### src/rtl/mdio_master.sv
// mdio_master -- Clause-22 MDIO management-interface master.
//
// Serialises one 64-bit management frame per accepted command:
//   32 x '1' preamble, ST=01, OP (01 write / 10 read), PHYAD[4:0],
//   REGAD[4:0], TA, DATA[15:0], MSB first.
// Each bit lasts 2*CLK_DIV system clocks: MDC is low for the first
// CLK_DIV cycles and high for the second CLK_DIV cycles.
//
// Optional feature (macro MDIO_TA_CHECK_EN): on reads, the second
// turnaround bit is sampled. If it is 1, no PHY drove the line, and
// o_rsp_err is raised alongside o_rsp_valid. Without the macro,
// o_rsp_err is tied to 0.
//
// Command handshake: a command transfers in the cycle where
// i_cmd_valid && o_cmd_ready. o_cmd_ready is high only in IDLE, and
// i_cmd_valid is ignored in every other state. All command fields are
// captured on transfer, so the requester may change them freely
// afterwards.
//
// Ports:
//   i_sys_clk    system clock
//   i_nreset     asynchronous active-low reset
//   i_cmd_valid  command request
//   o_cmd_ready  command accepted when valid && ready
//   i_cmd_write  1 = write, 0 = read
//   i_phy_addr   PHY address [4:0]
//   i_reg_addr   register address [4:0]
//   i_wdata      write data [15:0]
//   o_rsp_valid  one-cycle completion pulse
//   o_rdata      read data [15:0], held until the next read completes
//   o_rsp_err    read turnaround error (valid with o_rsp_valid)
//   o_busy       frame in progress
//   o_mdc        management clock
//   o_mdio_o     MDIO drive value
//   o_mdio_oe    MDIO drive enable (tristate buffer lives at top level)
//   i_mdio_i     MDIO sampled value
//   o_dbg_state  current FSM state (debug observation)

module mdio_master #(
   parameter int CLK_DIV = 25  // sys clocks per MDC half-period, 2..255
) (
   input  logic        i_sys_clk,
   input  logic        i_nreset,
   input  logic        i_cmd_valid,
   output logic        o_cmd_ready,
   input  logic        i_cmd_write,
   input  logic [4:0]  i_phy_addr,
   input  logic [4:0]  i_reg_addr,
   input  logic [15:0] i_wdata,
   output logic        o_rsp_valid,
   output logic [15:0] o_rdata,
   output logic        o_rsp_err,
   output logic        o_busy,
   output logic        o_mdc,
   output logic        o_mdio_o,
   output logic        o_mdio_oe,
   input  logic        i_mdio_i,
   output logic [2:0]  o_dbg_state
);

   typedef enum logic [2:0] {
      S_IDLE     = 3'd0,
      S_PREAMBLE = 3'd1,
      S_HEADER   = 3'd2,
      S_TA       = 3'd3,
      S_DATA     = 3'd4,
      S_DONE     = 3'd5
   } state_t;

   localparam logic [7:0] DIV_LAST = 8'(CLK_DIV - 1);

   state_t       state_q, state_d;
   logic [7:0]   div_cnt;     // cycle within the current MDC half
   logic [5:0]   bit_cnt;     // bit index within the frame, wraps 63 -> 0
   logic         mdc_q;
   logic         mdio_q;
   logic [62:0]  tail_q;      // frame bits still to be sent after the current one
   logic         wr_q;
   logic [15:0]  rd_shift;
   logic [15:0]  rdata_q;

   logic in_frame;
   logic accept;
   logic half_end;
   logic mdc_rise;
   logic bit_end;

   assign in_frame = (state_q == S_PREAMBLE) || (state_q == S_HEADER) ||
                     (state_q == S_TA)       || (state_q == S_DATA);
   assign accept   = (state_q == S_IDLE) && i_cmd_valid;
   assign half_end = in_frame && (div_cnt == DIV_LAST);
   // The edge ending the low half is the one that raises MDC: sample there.
   assign mdc_rise = half_end && !mdc_q;
   assign bit_end  = half_end && mdc_q;

   // ---------------------------------------------------------------
   // FSM: state register
   // ---------------------------------------------------------------
   always_ff @(posedge i_sys_clk or negedge i_nreset) begin
      if (!i_nreset) begin
         state_q <= S_IDLE;
      end else begin
         state_q <= state_d;
      end
   end

   // ---------------------------------------------------------------
   // FSM: next-state logic. Phase changes happen only at bit ends.
   // ---------------------------------------------------------------
   always_comb begin
      state_d = state_q;
      case (state_q)
         S_IDLE:     if (i_cmd_valid)                   state_d = S_PREAMBLE;
         S_PREAMBLE: if (bit_end && bit_cnt == 6'd31)   state_d = S_HEADER;
         S_HEADER:   if (bit_end && bit_cnt == 6'd45)   state_d = S_TA;
         S_TA:       if (bit_end && bit_cnt == 6'd47)   state_d = S_DATA;
         S_DATA:     if (bit_end && bit_cnt == 6'd63)   state_d = S_DONE;
         S_DONE:                                        state_d = S_IDLE;
         default:                                       state_d = S_IDLE;
      endcase
   end

   // ---------------------------------------------------------------
   // Divider, bit counter and serial output
   // ---------------------------------------------------------------
   always_ff @(posedge i_sys_clk or negedge i_nreset) begin
      if (!i_nreset) begin
         div_cnt <= '0;
         bit_cnt <= '0;
         mdc_q   <= 1'b0;
         mdio_q  <= 1'b1;
         tail_q  <= '0;
         wr_q    <= 1'b0;
      end else if (accept) begin
         div_cnt <= '0;
         bit_cnt <= '0;
         mdc_q   <= 1'b0;
         mdio_q  <= 1'b1;  // first preamble bit goes out right away
         wr_q    <= i_cmd_write;
         // Read TA/DATA bits are placeholders; the line is released then.
         tail_q  <= {31'h7FFF_FFFF, 2'b01,
                     (i_cmd_write ? 2'b01 : 2'b10),
                     i_phy_addr, i_reg_addr,
                     (i_cmd_write ? 2'b10 : 2'b11),
                     (i_cmd_write ? i_wdata : 16'hFFFF)};
      end else if (in_frame) begin
         if (half_end) begin
            div_cnt <= '0;
            mdc_q   <= ~mdc_q;
         end else begin
            div_cnt <= div_cnt + 8'd1;
         end
         if (bit_end) begin
            bit_cnt <= bit_cnt + 6'd1;
            // After the last bit MDIO simply holds; the next accept reloads it.
            if (bit_cnt != 6'd63) begin
               mdio_q <= tail_q[62];
               tail_q <= {tail_q[61:0], 1'b0};
            end
         end
      end
   end

   // ---------------------------------------------------------------
   // Read data: shift into a private register, publish at frame end so
   // o_rdata only changes when a read completes.
   // ---------------------------------------------------------------
   always_ff @(posedge i_sys_clk or negedge i_nreset) begin
      if (!i_nreset) begin
         rd_shift <= '0;
         rdata_q  <= '0;
      end else begin
         if (mdc_rise && state_q == S_DATA && !wr_q) begin
            rd_shift <= {rd_shift[14:0], i_mdio_i};
         end
         if (bit_end && state_q == S_DATA && bit_cnt == 6'd63 && !wr_q) begin
            rdata_q <= rd_shift;
         end
      end
   end

`ifdef MDIO_TA_CHECK_EN
   logic ta_bad_q;

   // A PHY pulls the second TA bit low; a 1 means nobody answered.
   always_ff @(posedge i_sys_clk or negedge i_nreset) begin
      if (!i_nreset) begin
         ta_bad_q <= 1'b0;
      end else if (accept) begin
         ta_bad_q <= 1'b0;
      end else if (mdc_rise && state_q == S_TA && bit_cnt == 6'd47 && !wr_q) begin
         ta_bad_q <= i_mdio_i;
      end
   end

   assign o_rsp_err = (state_q == S_DONE) && ta_bad_q;
`else
   assign o_rsp_err = 1'b0;
`endif

   // ---------------------------------------------------------------
   // Outputs
   // ---------------------------------------------------------------
   assign o_cmd_ready = (state_q == S_IDLE);
   assign o_busy      = (state_q != S_IDLE);
   assign o_rsp_valid = (state_q == S_DONE);
   assign o_rdata     = rdata_q;
   assign o_mdc       = mdc_q;
   assign o_mdio_o    = mdio_q;
   // Reads release the line from TA onward so the PHY can drive it.
   assign o_mdio_oe   = (state_q == S_PREAMBLE) || (state_q == S_HEADER) ||
                        (wr_q && ((state_q == S_TA) || (state_q == S_DATA)));
   assign o_dbg_state = state_q;

endmodule

### config.mk
export PLATFORM = asap7
export DESIGN_NAME = mdio_master
export DESIGN_NICKNAME = d
export VERILOG_FILES = /design/src/rtl/mdio_master.sv
export SDC_FILE = /design/constraint.sdc
export NUM_CORES = 1
export LEC_CHECK = 0
export BUFFER_PORTS_ARGS = -buffer_cell BUFx3_ASAP7_75t_R
export CORE_ASPECT_RATIO = 0.75
export CORE_MARGIN = 0.5
export CORE_UTILIZATION = 40
export CORNER = BC
export CTS_BUF_LIST = BUFx4_ASAP7_75t_R BUFx8_ASAP7_75t_R
export DETAILED_ROUTE_END_ITERATION = 8
export PLACE_DENSITY_LB_ADDON = 0.12
export SETUP_SLACK_MARGIN = 20.0
export SYNTH_ARGS = -nofsm -noshare
export SYNTH_HDL_FRONTEND = slang
export SYNTH_SLANG_ARGS = --single-unit
### constraint.sdc
# times in ps, capacitances in fF
create_clock -name i_sys_clk -period 490 [get_ports i_sys_clk]
set_input_delay 24.5 -clock i_sys_clk [delete_from_list [all_inputs] [get_ports i_sys_clk]]
set_output_delay 24.5 -clock i_sys_clk [all_outputs]
set_load 1 [all_outputs]
==> Word level (Yosys, flattened, before mapping) <==
Cells that the tools add are included.
{ "totals": {"regBits": 115, "latchBits": 0, "ram_bits": 0, "romBits": 0, "inputBits": 31, "output_inout_bits": 26, "wordCells": 85, "memories": 0} }
{ "classes": {"n_addsub": 2, "n_mul": 0, "div": 0, "n_lt_le_gt_ge": 0, "n_eq_ne": 16, "shifts": 0, "muxes": 26, "n_bitwise": 1, "n_reduce_logical": 31} }
{ "op_table": {"columns": ["op", "count"], "rows": [
  ["63-bit 2-to-1 mux", 4],
  ["8-bit 2-to-1 mux", 3],
  ["6-bit equality test, second input constant", 3],
  ["6-bit 2-to-1 mux", 3],
  ["16-bit 2-to-1 mux", 1],
  ["3-bit 2-to-1 mux", 5],
  ["3-bit one-hot mux with 5 select lines", 1],
  ["1-bit logical AND", 14],
  ["8-bit by 1-bit adder with 8-bit output, second input constant", 1],
  ["8-bit by 5-bit equality test with 1-bit output, second input constant", 1],
  ["1-bit 2-to-1 mux", 8],
  ["2-bit by 1-bit != test with 1-bit output, second input constant", 4],
  ["2-bit nonzero test", 4],
  ["6-bit by 1-bit adder with 6-bit output, second input constant", 1],
  ["3-bit by 2-bit equality test with 1-bit output, second input constant", 2],
  ["3-bit equality test, second input constant", 2],
  ["6-bit by 5-bit equality test with 1-bit output, second input constant", 1],
  ["6-bit != test, second input constant", 1],
  ["1-bit logical OR", 5],
  ["5-bit AND reduction", 1],
  ["2-bit AND reduction", 2],
  ["3-bit by 1-bit equality test with 1-bit output, second input constant", 1],
  ["3-bit logical NOT", 1],
  ["3-bit AND reduction", 1],
  ["5 further kinds", 6]
]} }

==> Longest topological paths before layout <==
Gate-level depths: netlist of run 1.
{ "depth": {"word_depth": 9, "ltp_mapped": 8, "mapped_depth_nobuf": 5} }

==> Worst setup path before layout of run 1 <==
No wires, ideal clock.
{ "synth_timing": {"path_kind": "register -> register", "from": "reg bit_cnt[0]", "to": "reg rdata_q[0], in the netlist o_rdata[0]", "setup_ps": 14.6, "t_arrival_ps": 209.3, "required_ps": 475.4, "slack_ps": 266.0, "stages_incl_launch_ff": 8, "n_path_buf": 2, "period_less_slack_ps": 224.0, "cell_sequence": "DFFASRHQNx1 > OR5x1 > OR3x1 > OR5x1 > BUFx6f > BUFx12f > NAND2x1 > OA21x2"} }
{ "synth_between": {"elab_chain_cells": 3} }
{ "synth_lines": {"columns": ["item", "line_no", "text"], "rows": [
  ["start: declaration", "74", "logic [5:0] bit_cnt;"],
  ["start signal: assignment", "154", "bit_cnt <= bit_cnt + 6'd1;"],
  ["6-bit equality test", "176", "if (bit_end && state_q == S_DATA && bit_cnt == 6'd63 && !wr_q) begin"],
  ["1-bit logical AND (2 in series)", "176", null],
  ["end signal: assignment", "177", "rdata_q <= rd_shift;"],
  ["end: declaration", "80", "logic [15:0] rdata_q;"]
]} }
Every way passes these cells.
A chain may end at the register's enable or synchronous reset.

==> Worst setup path after layout of run 1 <==
{ "layout_timing": {"from": "reg state_q[0], in the netlist o_dbg_state[0]", "to": "reg mdio_q, in the netlist o_mdio_o"} }
{ "layout_between": {"elab_chain_cells": 8, "word_cells_on_any_way": 16, "classes_between": "eq/ne: 4; mux: 1; reduce/logical: 11"} }
{ "layout_lines": {"columns": ["item", "line_no", "text"], "rows": [
  ["start: declaration", "72", "state_t state_q, state_d;"],
  ["start signal: assignment", "103", "state_q <= state_d;"],
  ["3-bit by 1-bit equality test with 1-bit output or 3-bit by 2-bit equality test with 1-bit output (tied branches)", "88", "assign in_frame = (state_q == S_PREAMBLE) || (state_q == S_HEADER) ||"],
  ["1-bit logical OR (2 in series)", "88", null],
  ["1-bit logical OR", "89", "(state_q == S_TA) || (state_q == S_DATA);"],
  ["1-bit logical AND", "91", "assign half_end = in_frame && (div_cnt == DIV_LAST);"],
  ["1-bit logical AND", "94", "assign bit_end = half_end && mdc_q;"],
  ["2-bit nonzero test (no source line)", null, null],
  ["3-bit AND reduction (no source line)", null, null],
  ["end signal: assignment", "157", "mdio_q <= tail_q[62];"],
  ["end: declaration", "76", "logic mdio_q;"]
]} }
Parallel ways exist; a longest one is shown, timed or not.

==> metrics.md, run 1 <==
| Metric | Value |
|---|---|
| Flop2flop setup slack | 167 ps |
| CTS tree | done |
| Clock Latency Late Sink | 57 ps |
| Min-Delay Path Class | input port to asynchronous set/reset pin |
| Final Wtd Congestion | 0.565 |
| Synth Instances | 555 |
| Min Tclk post-route | 323 ps |
| Gr ovfl total | 0 |
| H-Tree Depth | 4 |
| Clock Pin Slew Worst Setup and Hold Paths | 12 ps |
| Vias per cell | 6.57 |
| Initial core utilization | 0.408 |
| Layout Skew | 3.94 ps |
| CP Capture Type | flip-flop |
| Launch point of the worst reg-to-reg path | o_dbg_state[0] |
| Register area | 43.6 µm² |
| DP Wirelength | 935 µm |
| Run status | completed |
| Cell leakage power | 52.3 nW |
| Area Growth Syn to Fin | 19.9% |
| Diode count | 0 |
| Switching Fraction | 0.345 |
| Worst VDD drop | 2.80 mV |
| Area leader, netlist | DFFASRHQNx1 |
| Type of the worst setup path | flip-flop to flip-flop |
| Sum Neg Setup Slack | 0 ps |
| Fmax | 3100 MHz |
| Area of the multi-input gates | 35.4 µm² |
| Core Box Area | 208 µm² |
| Synth top area share | 0.515 |
| All-Layer GR Usage | 0.0801 |
| Final Max Slew Viols | 0 |
| Worst R2R End | o_mdio_o |
| Top-count cell post-synth | DFFASRHQNx1 |
| Crit-path cells | NAND2x1, XNOR2x2, OR4x1, BUFx3, AND3x1, AOI21x1 |
| Final Hold Fails | 0 |
| Critical path peak fanout | 34 |
| Die width | 17.8 µm |
| Crit-path max cell delay | 66 ps |
| Vias in the first global route | 5224 |
| Die Y | 13.6 µm |
| Combinational group share of total power | 0.298 |
| Clock Path Buffers | 2 |
| Row Count | 46 |
| Reg power frac | 0.394 |
| Clk sinks | 115 |
| Drt wl/cell | 1.73 µm |
| Register bit total from synthesis | 115 |
| R2R depth | 6 |
| Rel. slew slack | 0.273 |
| Slew @ Worst Pin | 233 ps |
| Max Cap Viol | 0 |
| Setup Viol. Count Final | 0 |
| Synth warn | 1 |
| Commonest cells in the netlist | DFFASRHQNx1 (115), NAND2x1 (67), AOI21x1 (61) |
| Synthesized area | 84.7 µm² |
| Final nets | 782 |
| # DRC | 0 |
| CP Data Arrival Time | 362 ps |
| Power per cell area | 10700 mW/mm² |
| Share of cells above drive strength 1 | 0.265 |
| Sw power | 0.375 mW |
| CP Data Required Time | 530 ps |
| Iter 0 DRT Violations | 144 |
| # port buffers | 55 |
| Crit share post-route | 0.658 |
| Crit path max-delay cell type | OR4x1 |
| Most used DFF post-synth | DFFASRHQNx1 |
| First-pass GRT wire length | 2500 µm |
| Largest net degree at the start of global routing | 83 |
| Ys async rst share | 1.00 |
| Yosys cell types | 37 |
| Critical path launch point type | flip-flop |
| Power Total | 1.09 mW |
| Die Area | 242 µm² |
| RSZ-0062 raised after global routing | false |
| Average size of a mapped cell | 0.153 µm² |
| Cts bufs inserted | 17 |
| Top post-synthesis cells by area | DFFASRHQNx1 (51%), AOI21x1 (8.4%), NAND2x1 (6.9%) |
| Pint | 0.711 mW |
| FILL cells | 1067 |
| Register area share after synthesis | 0.515 |
| Drt total wl | 1480 µm |
| ANT nets after route | 0 |
| Clk pwr share | 0.308 |
| 1st-pass router iterations | 4 |
| DR vias | 5615 |
| IO Count | 57 |
| Root Buffer | BUFx4 |
worst max-delay path, delay by kind of cell, from the launching register on:
kind	cells	cell delay, ps
AOI/OAI and AO/OA	1	9
xor gates and xnor gates	1	40
buffers and inverters	1	54
DFF	1	57
and+or+nand+nor	3	122
per-stage QoR:
stage | cell area, µm² | utilization | worst slack (ps) | cells | hold WS, ps
floorplan | 89.7 | - | 266 | 669 | -1.29
global placement | 94.3 | 0.453 | 184 | 781 | 37.6
detailed placement | 94.3 | 0.453 | 179 | 781 | 37.6
CTS | 101 | 0.487 | 177 | 851 | 0.327
global route | 102 | 0.489 | 161 | 855 | 0.286
finish | 102 | 0.489 | 167 | 855 | 2.19
sequential cells by signal, summed over array words and instances (netlist names), 3 cells and up:
| name | flops |
|---|---|
| tail_q | 63 |
| o_rdata | 16 |
| rd_shift | 16 |
| div_cnt | 8 |
| bit_cnt | 6 |
| o_dbg_state | 3 |
logic make-up after synthesis:
logic type,share of synthesized area
simple gates,0.218
compound gates,0.183
flops,0.515
buf+inv,0.0664
xor+xnor,0.0170
other cells,0.00103
worst max-delay path by stage:
stage                 end  cells past startpoint      startpoint  slack (ps)
2_1_floorplan  o_rdata[0]                      7      bit_cnt[0]         266
3_3_place_gp     o_mdio_o                      6  o_dbg_state[0]         184
3_5_place_dp     o_mdio_o                      6  o_dbg_state[0]         179
5_1_grt        tail_q[62]                      6  o_dbg_state[0]         161
6_report         o_mdio_o                      6  o_dbg_state[0]         167
4_1_cts          o_mdio_o                      6  o_dbg_state[0]         177
layout make-up:
cell class,instances,area share
Sequential cell,115,0.429
Multi-Input combinational cell,345,0.349
Timing Repair Buffer,101,0.0808
Tie cell,116,0.0499
Clock buffer,22,0.0343
Tap cell,92,0.0264
Inverter,55,0.0238
Clock inverter,9,0.00689
routing by layer:
layer | global-route usage | wire length [µm] | up-vias
M1 | - | - | 2134
M2 | 0.196 | 638 | 3177
M3 | 0.150 | 699 | 246
M4 | 0.0198 | 99 | 58
M5 | 0.0288 | 45 | 0
M6 | 0 | 0 | 0
M7 | 0 | 0 | -
layout by cell type, fill, tap and decap left out, drive strengths merged:
| cell | n |
|---|---|
| AND2 | 40 |
| AND3 | 31 |
| AND4 | 16 |
| AND5 | 2 |
| AO21 | 45 |
| AO22 | 11 |
| AO222 | 1 |
| AO31 | 1 |
| AOI21 | 61 |
| AOI211 | 2 |
| AOI221 | 2 |
| BUF | 123 |
| DFFASRHQN | 115 |
| INV | 64 |
| NAND2 | 67 |
| NAND3 | 1 |
| NOR2 | 8 |
| NOR3 | 1 |
| OA21 | 11 |
| OA211 | 1 |
| OA31 | 1 |
| OAI21 | 3 |
| OR2 | 5 |
| OR3 | 13 |
| OR4 | 7 |
| OR5 | 6 |
| TIEHI | 115 |
| TIELO | 1 |
| XNOR2 | 7 |
| XOR2 | 2 |
what timing repair did:
action	CTS	global route
resized for setup	0	0
setup buffers	0	0
hold buffers	39	4
endpoints found under the hold margin	27	5
power groups by stage:
| stage | logic (mW) | registers, mW | clock network [mW] |
|---|---|---|---|
| after floorplan | 0.284 | 0.419 | 0 |
| after global placement | 0.312 | 0.433 | 0 |
| after detailed placement | 0.315 | 0.434 | 0 |
| after CTS | 0.323 | 0.428 | 0.340 |
| after global routing | 0.342 | 0.432 | 0.352 |
| final | 0.324 | 0.428 | 0.334 |
Power figures use the tool's default switching activity.
==> run 2: changes to the inputs <==
--- a/config.mk
+++ b/config.mk
@@ -5,6 +5,7 @@
 export SDC_FILE = /design/constraint.sdc
 export NUM_CORES = 1
 export LEC_CHECK = 0
+export ABC_AREA = 1
 export BUFFER_PORTS_ARGS = -buffer_cell BUFx3_ASAP7_75t_R
 export CORE_ASPECT_RATIO = 0.75
 export CORE_MARGIN = 0.5
==> constraint.sdc (replaced) <==
# times in ps, capacitances in fF
create_clock -name i_sys_clk -period 280 [get_ports i_sys_clk]
set_input_delay 14 -clock i_sys_clk [delete_from_list [all_inputs] [get_ports i_sys_clk]]
set_output_delay 14 -clock i_sys_clk [all_outputs]
set_load 1 [all_outputs]
==> metrics.md, run 2 <==
| Metric | Value |
|---|---|
| Crit-path cells | BUFx6f, BUFx3, NAND3x1, NAND2x2, OAI21x1, NOR3x1, NAND2x1, BUFx6f, NOR2x1, AO21x1 |
| Worst VDD drop | 4.46 mV |
| Top post-synthesis cells by area | DFFASRHQNx1 (52%), NOR2x1 (7.8%), AO21x1 (6.8%) |
| Die Y | 13.6 µm |
| # port buffers | 55 |
| Top Family by Delay on Critical Path | simple AND/OR/NAND/NOR gates |
| Clock Path Buffers | 2 |
| Crit path max-delay cell type | DFFASRHQNx1 |
| 1st-pass router iterations | 4 |
| Max Cap Viol | 0 |
| Run status | completed |
| Type of the worst setup path | flip-flop to flip-flop |
| Core Box Area | 207 µm² |
| Top-count cell post-synth | DFFASRHQNx1 |
| Sw power | 0.345 mW |
| Die width | 17.8 µm |
| Most frequent cells in the layout | DFFASRHQNx1 (115), TIEHIx1 (115), INVx1 (84), NOR2x1 (75), BUFx3 (68) |
| Slew @ Worst Pin | 138 ps |
| Power per cell area | 10500 mW/mm² |
| Drt wl/cell | 1.69 µm |
| Average size of a mapped cell | 0.148 µm² |
| Power Total | 1.12 mW |
| Gr ovfl total | 0 |
| Final Non-Filler Cells | 918 |
| IO Count | 57 |
| FILL cells | 1080 |
| Fmax | 3970 MHz |
| Ys async rst share | 1.00 |
| Crit share post-route | 0.901 |
| M2 WL | 687 µm |
| Vias in the first global route | 5522 |
| Yosys cell types | 33 |
| All-Layer GR Usage | 0.0835 |
| Cell leakage power | 60.9 nW |
| Reg power frac | 0.394 |
| Min-Delay Path Class | input port to flip-flop |
| Synth Instances | 570 |
| Setup Viol. Count Final | 0 |
| Final nets | 844 |
| Final Wtd Congestion | 0.552 |
| CP Data Required Time | 332 ps |
| Register bit total from synthesis | 115 |
| RSZ-0062 raised after global routing | true |
| Area Growth Syn to Fin | 26.1% |
| Synth warn | 1 |
| Critical path peak fanout | 32 |
| Row Count | 46 |
| Sum Neg Setup Slack | 0 ps |
| Min Tclk post-route | 252 ps |
| CP Data Arrival Time | 304 ps |
| Initial core utilization | 0.407 |
| DP Wirelength | 1010 µm |
| Layout Skew | 4.80 ps |
| Clock Pin Slew Worst Setup and Hold Paths | 13 ps |
| Most used DFF post-synth | DFFASRHQNx1 |
| Final Max Slew Viols | 0 |
| Pint | 0.773 mW |
| Cts bufs inserted | 17 |
| M3 WL | 736 µm |
| Register area share after synthesis | 0.516 |
| DR vias | 5778 |
| Vias per cell | 6.29 |
| H-Tree Depth | 4 |
| Rel. slew slack | 0.567 |
| DP Cell Count | 816 |
| First-pass GRT wire length | 2620 µm |
| Area leader, netlist | DFFASRHQNx1 |
| CP Capture Type | flip-flop |
| Top cell by count, worst path | BUFx6f |
| Combinational group share of total power | 0.057 |
| Die Area | 241 µm² |
| Commonest cells in the netlist | DFFASRHQNx1 (115), INVx1 (84), NOR2x1 (75) |
| Share of cells above drive strength 1 | 0.249 |
| Root Buffer | BUFx4 |
| Switching Fraction | 0.309 |
| Clk sinks | 115 |
| Synth top area share | 0.516 |
| Top reg by flops | tail_q |
| Register area | 43.6 µm² |
| Final Util | 0.514 |
| Crit-path max cell delay | 46 ps |
| Area of the multi-input gates | 33.7 µm² |
| Diode count | 0 |
| M4 routed WL | 92 µm |
| ANT nets after route | 0 |
| Final Hold Fails | 0 |
| Max FFs per register | 63 |
| Drt total wl | 1550 µm |
| CTS tree | done |
| Hold_ws | 4.10 ps |
| Iter 0 DRT Violations | 101 |
| # DRC | 0 |
| Clock Latency Late Sink | 59 ps |
| Critical path launch point type | flip-flop |
| Clk pwr share | 0.550 |
| CP bufs+invs | 3 |
| Largest net degree at the start of global routing | 50 |
| Synthesized area | 84.4 µm² |
| Top layer in use | M5 |
==> run 2: worst reg2reg max path: stages, from the launching register on <==
cell         delay (ps)
DFFASRHQNx1          46
BUFx6f               19
BUFx3                18
NAND3x1              20
NAND2x2              13
OAI21x1              23
NOR3x1               25
NAND2x1              16
BUFx6f               23
NOR2x1               25
AO21x1               18
==> run 2: area by class of cell <==
| cell class | count | area share |
|---|---|---|
| clock inverter | 15 | 0.0200 |
| sequential | 115 | 0.409 |
| tie | 116 | 0.0476 |
| multi-input combinational | 332 | 0.316 |
| timing repair buffer | 143 | 0.116 |
| inverter | 88 | 0.0379 |
| clock buffer | 17 | 0.0272 |
| tap | 92 | 0.0252 |
==> run 2: kinds of logic after synthesis <==
group,count (synthesis),synth area share
AOI/OAI and AO/OA,150,0.195
DFF,115,0.516
buffers and inverters,121,0.0848
other,2,0.00104
and+or+nand+nor,182,0.203
==> run 2: routing by layer <==
metal,up-vias,track usage
M2,3289,0.206
M6,0,0
M1,2210,-
M7,-,0
M4,54,0.0229
M5,0,0.0226
M3,225,0.159
==> run 2: metrics by stage <==
stage,worst slack (ps),area [µm²]
floorplan,45.9,89.4
global placement,11.0,95.8
detailed placement,7.15,95.8
CTS,20.3,106
global route,17.9,107
finish,27.8,107
==> run 2: worst paths after layout <==
path	depth (start not counted)	start	endpoint	slack (ps)
max	10	o_dbg_state[2]	o_rdata[10]	28
min	6	i_wdata[10]	tail_q[10]	4
max reg2reg	10	o_dbg_state[2]	o_rdata[10]	28
min reg2reg	1	tail_q[30]	tail_q[31]	39
max in group asynchronous	5	i_nreset	o_mdio_o	189
min in group asynchronous	5	i_nreset	o_rdata[3]	9
==> run 2: power by group through the flow <==
stage,sequential [mW],combinational (mW),clock [mW]
2_1_floorplan,0.451,0.0192,0
3_3_place_gp,0.451,0.0462,0
3_5_place_dp,0.451,0.0463,0
4_1_cts,0.440,0.0627,0.624
5_1_grt,0.440,0.0679,0.644
6_report,0.440,0.0632,0.614
==> run 2: what timing repair did <==
| item | in CTS | in global routing |
|---|---|---|
| hold endpoints to repair | 66 | 4 |
| endpoints found under the setup margin | 76 | 76 |
| setup buffers | 3 | 4 |
| pin swaps | 1 | 4 |
| hold buffers | 62 | 1 |
| resized for setup | 2 | 5 |
==> run 3: changes to the inputs <==
--- a/config.mk
+++ b/config.mk
@@ -7,7 +7,6 @@
 export LEC_CHECK = 0
 export ABC_AREA = 1
 export BUFFER_PORTS_ARGS = -buffer_cell BUFx3_ASAP7_75t_R
-export CORE_ASPECT_RATIO = 0.75
 export CORE_MARGIN = 0.5
 export CORE_UTILIZATION = 40
 export CORNER = BC
==> metrics.md, run 3 (same netlist as run 2, synthesis figures left out) <==
| Metric | Value |
|---|---|
| Layout Skew | 3.82 ps |
| Min-delay src | i_cmd_valid |
| Flop2flop setup slack | 27 ps |
| Iter 0 DRT Violations | 80 |
| Share of cells above drive strength 1 | 0.252 |
| CP Data Required Time | 331 ps |
| Worst Hold Endpoint | tail_q[22] |
| Drt wl/cell | 1.63 µm |
| Top Family by Delay on Critical Path | simple AND/OR/NAND/NOR gates |
| R2R depth | 10 |
| CP Capture Type | flip-flop |
| Row Count | 53 |
| Largest net degree at the start of global routing | 46 |
| CP Data Arrival Time | 304 ps |
| Area of the multi-input gates | 33.7 µm² |
| ANT nets after route | 0 |
| Crit-path cells | BUFx3, INVx5, NAND3x1, NAND2x1, OAI21x1, NOR3x1, NAND2x2, BUFx6f, NOR2x1, AO21x1 |
| Top reg by flops | tail_q |
| CP bufs+invs | 3 |
| First-pass GRT wire length | 2580 µm |
| Gr ovfl total | 0 |
| Min setup slack post-route | 26.9 ps |
| Min-Delay Path Class | input port to flip-flop |
| DP Cell Count | 834 |
| Power Total | 1.10 mW |
| Vias in the first global route | 5581 |
| Diode count | 0 |
| Drt total wl | 1530 µm |
| DR vias | 5746 |
| Die Area | 241 µm² |
| Max Cap Viol | 0 |
| FILL cells | 1113 |
| Slew @ Worst Pin | 145 ps |
| Final Max Slew Viols | 0 |
| Clock Pin Slew Worst Setup and Hold Paths | 12 ps |
| Final Non-Filler Cells | 935 |
| Clock Latency Late Sink | 57 ps |
| 1st-pass router iterations | 3 |
| Crit-path max cell delay | 39 ps |
| # DRC | 0 |
| Cts bufs inserted | 17 |
| Final nets | 847 |
| Final Wtd Congestion | 0.560 |
| All-Layer GR Usage | 0.0812 |
| Min Tclk post-route | 253 ps |
| CP Depth | 10 |
| Cell leakage power | 60.7 nW |
| DP Wirelength | 1020 µm |
| Sum Neg Setup Slack | 0 ps |
| Fmax | 3950 MHz |
| Area Growth Syn to Fin | 25.8% |
| Initial core utilization | 0.408 |
| Worst VDD drop | 2.78 mV |
| Die width | 15.5 µm |
| Final Hold Fails | 0 |
| Critical path launch point type | flip-flop |
| Type of the worst setup path | flip-flop to flip-flop |
| Clk sinks | 115 |
| Setup Viol. Count Final | 0 |
| Die Y | 15.5 µm |
| Design area | 106 µm² |
| Rel. slew slack | 0.545 |
| Run status | completed |
| Critical Path Start | o_dbg_state[0] |
| Worst R2R End | o_rdata[0] |
| Core Box Area | 207 µm² |
| Final Util | 0.513 |
| Power per cell area | 10400 mW/mm² |
| IO Count | 57 |
| Hold_ws | 2.38 ps |
| RSZ-0062 raised after global routing | false |
| DP Area | 96.7 µm² |
| Crit share post-route | 0.904 |
| Most frequent cells in the layout | DFFASRHQNx1 (115), TIEHIx1 (115), INVx1 (84), NOR2x1 (75), BUFx3 (70) |
| Vias per cell | 6.15 |
| H-Tree Depth | 4 |
| # port buffers | 55 |
| Hold Crit Depth | 4 |
| CTS tree | done |
| Clock Path Buffers | 2 |
| Pre-CTS WS | 12.3 ps |
| Crit path max-delay cell type | DFFASRHQNx1 |
| Register area | 43.6 µm² |
| Launch point of the worst reg-to-reg path | o_dbg_state[0] |
| Max FFs per register | 63 |
| Root Buffer | BUFx4 |
| Critical path peak fanout | 29 |
-- run 3: cell types whose count changed in the layout (fill, tap and decap cells not counted), moves of 2 or more --
cell | before | now
INVx3 | 2 | 4
BUFx10 | 2 | 0
BUFx3 | 68 | 70
CKINVDCx5p33 | 2 | 0
BUFx6f | 9 | 11
BUFx2 | 63 | 65
INVx2 | 1 | 6
BUFx8 | 16 | 19
INVx4 | 3 | 1
BUFx4 | 1 | 3
INVx5 | 9 | 2
-- run 3: layer usage --
layer / global-route usage / wire (µm) / part of all wire / up-vias
M3: 0.169 / 786 / 0.52 / 241
M4: 0.0206 / 99 / 0.065 / 54
M7: 0 / 0 / 0 / -
M2: 0.188 / 608 / 0.40 / 3235
M6: 0 / 0 / 0 / 0
M1: - / - / - / 2216
M5: 0.0203 / 32 / 0.021 / 0
-- run 3: area by class of cell --
class	instances	area share
Sequential cell	115	0.410
Multi-Input combinational cell	332	0.317
Timing Repair Buffer	146	0.117
Tie cell	116	0.0478
Inverter	88	0.0380
Clock buffer	22	0.0342
Tap cell	106	0.0291
Clock inverter	10	0.00645
-- run 3: timing repair --
| action | CTS | global route |
|---|---|---|
| setup buffers | 2 | 2 |
| hold buffers | 64 | 1 |
| setup endpoints to repair | 36 | 19 |
| endpoints found under the hold margin | 62 | 1 |
| pin swaps | 1 | 3 |
| gates resized for setup | 3 | 3 |
-- run 3: worst max path at each step --
stage	end	slack [ps]
floorplan	tail_q[16]	46
global placement	tail_q[29]	15
detailed placement	tail_q[29]	12
CTS	o_rdata[3]	26
global route	o_rdata[0]	21
finish	o_rdata[0]	27
-- run 3: worst register-to-register path: stages (launching register included) --
cell and delay (ps):
DFFASRHQNx1 39, BUFx3 23, INVx5 11, NAND3x1 16, NAND2x1 19, OAI21x1 24, NOR3x1 28, NAND2x2 21
BUFx6f 24, NOR2x1 25, AO21x1 17
-- run 3: power by group --
part           switching [mW]  total, mW  internal, mW  leakage (nW)
sequential           0.000353      0.441         0.441          13.4
combinational          0.0380     0.0631        0.0250          43.8
clock                   0.253      0.600         0.346          3.56
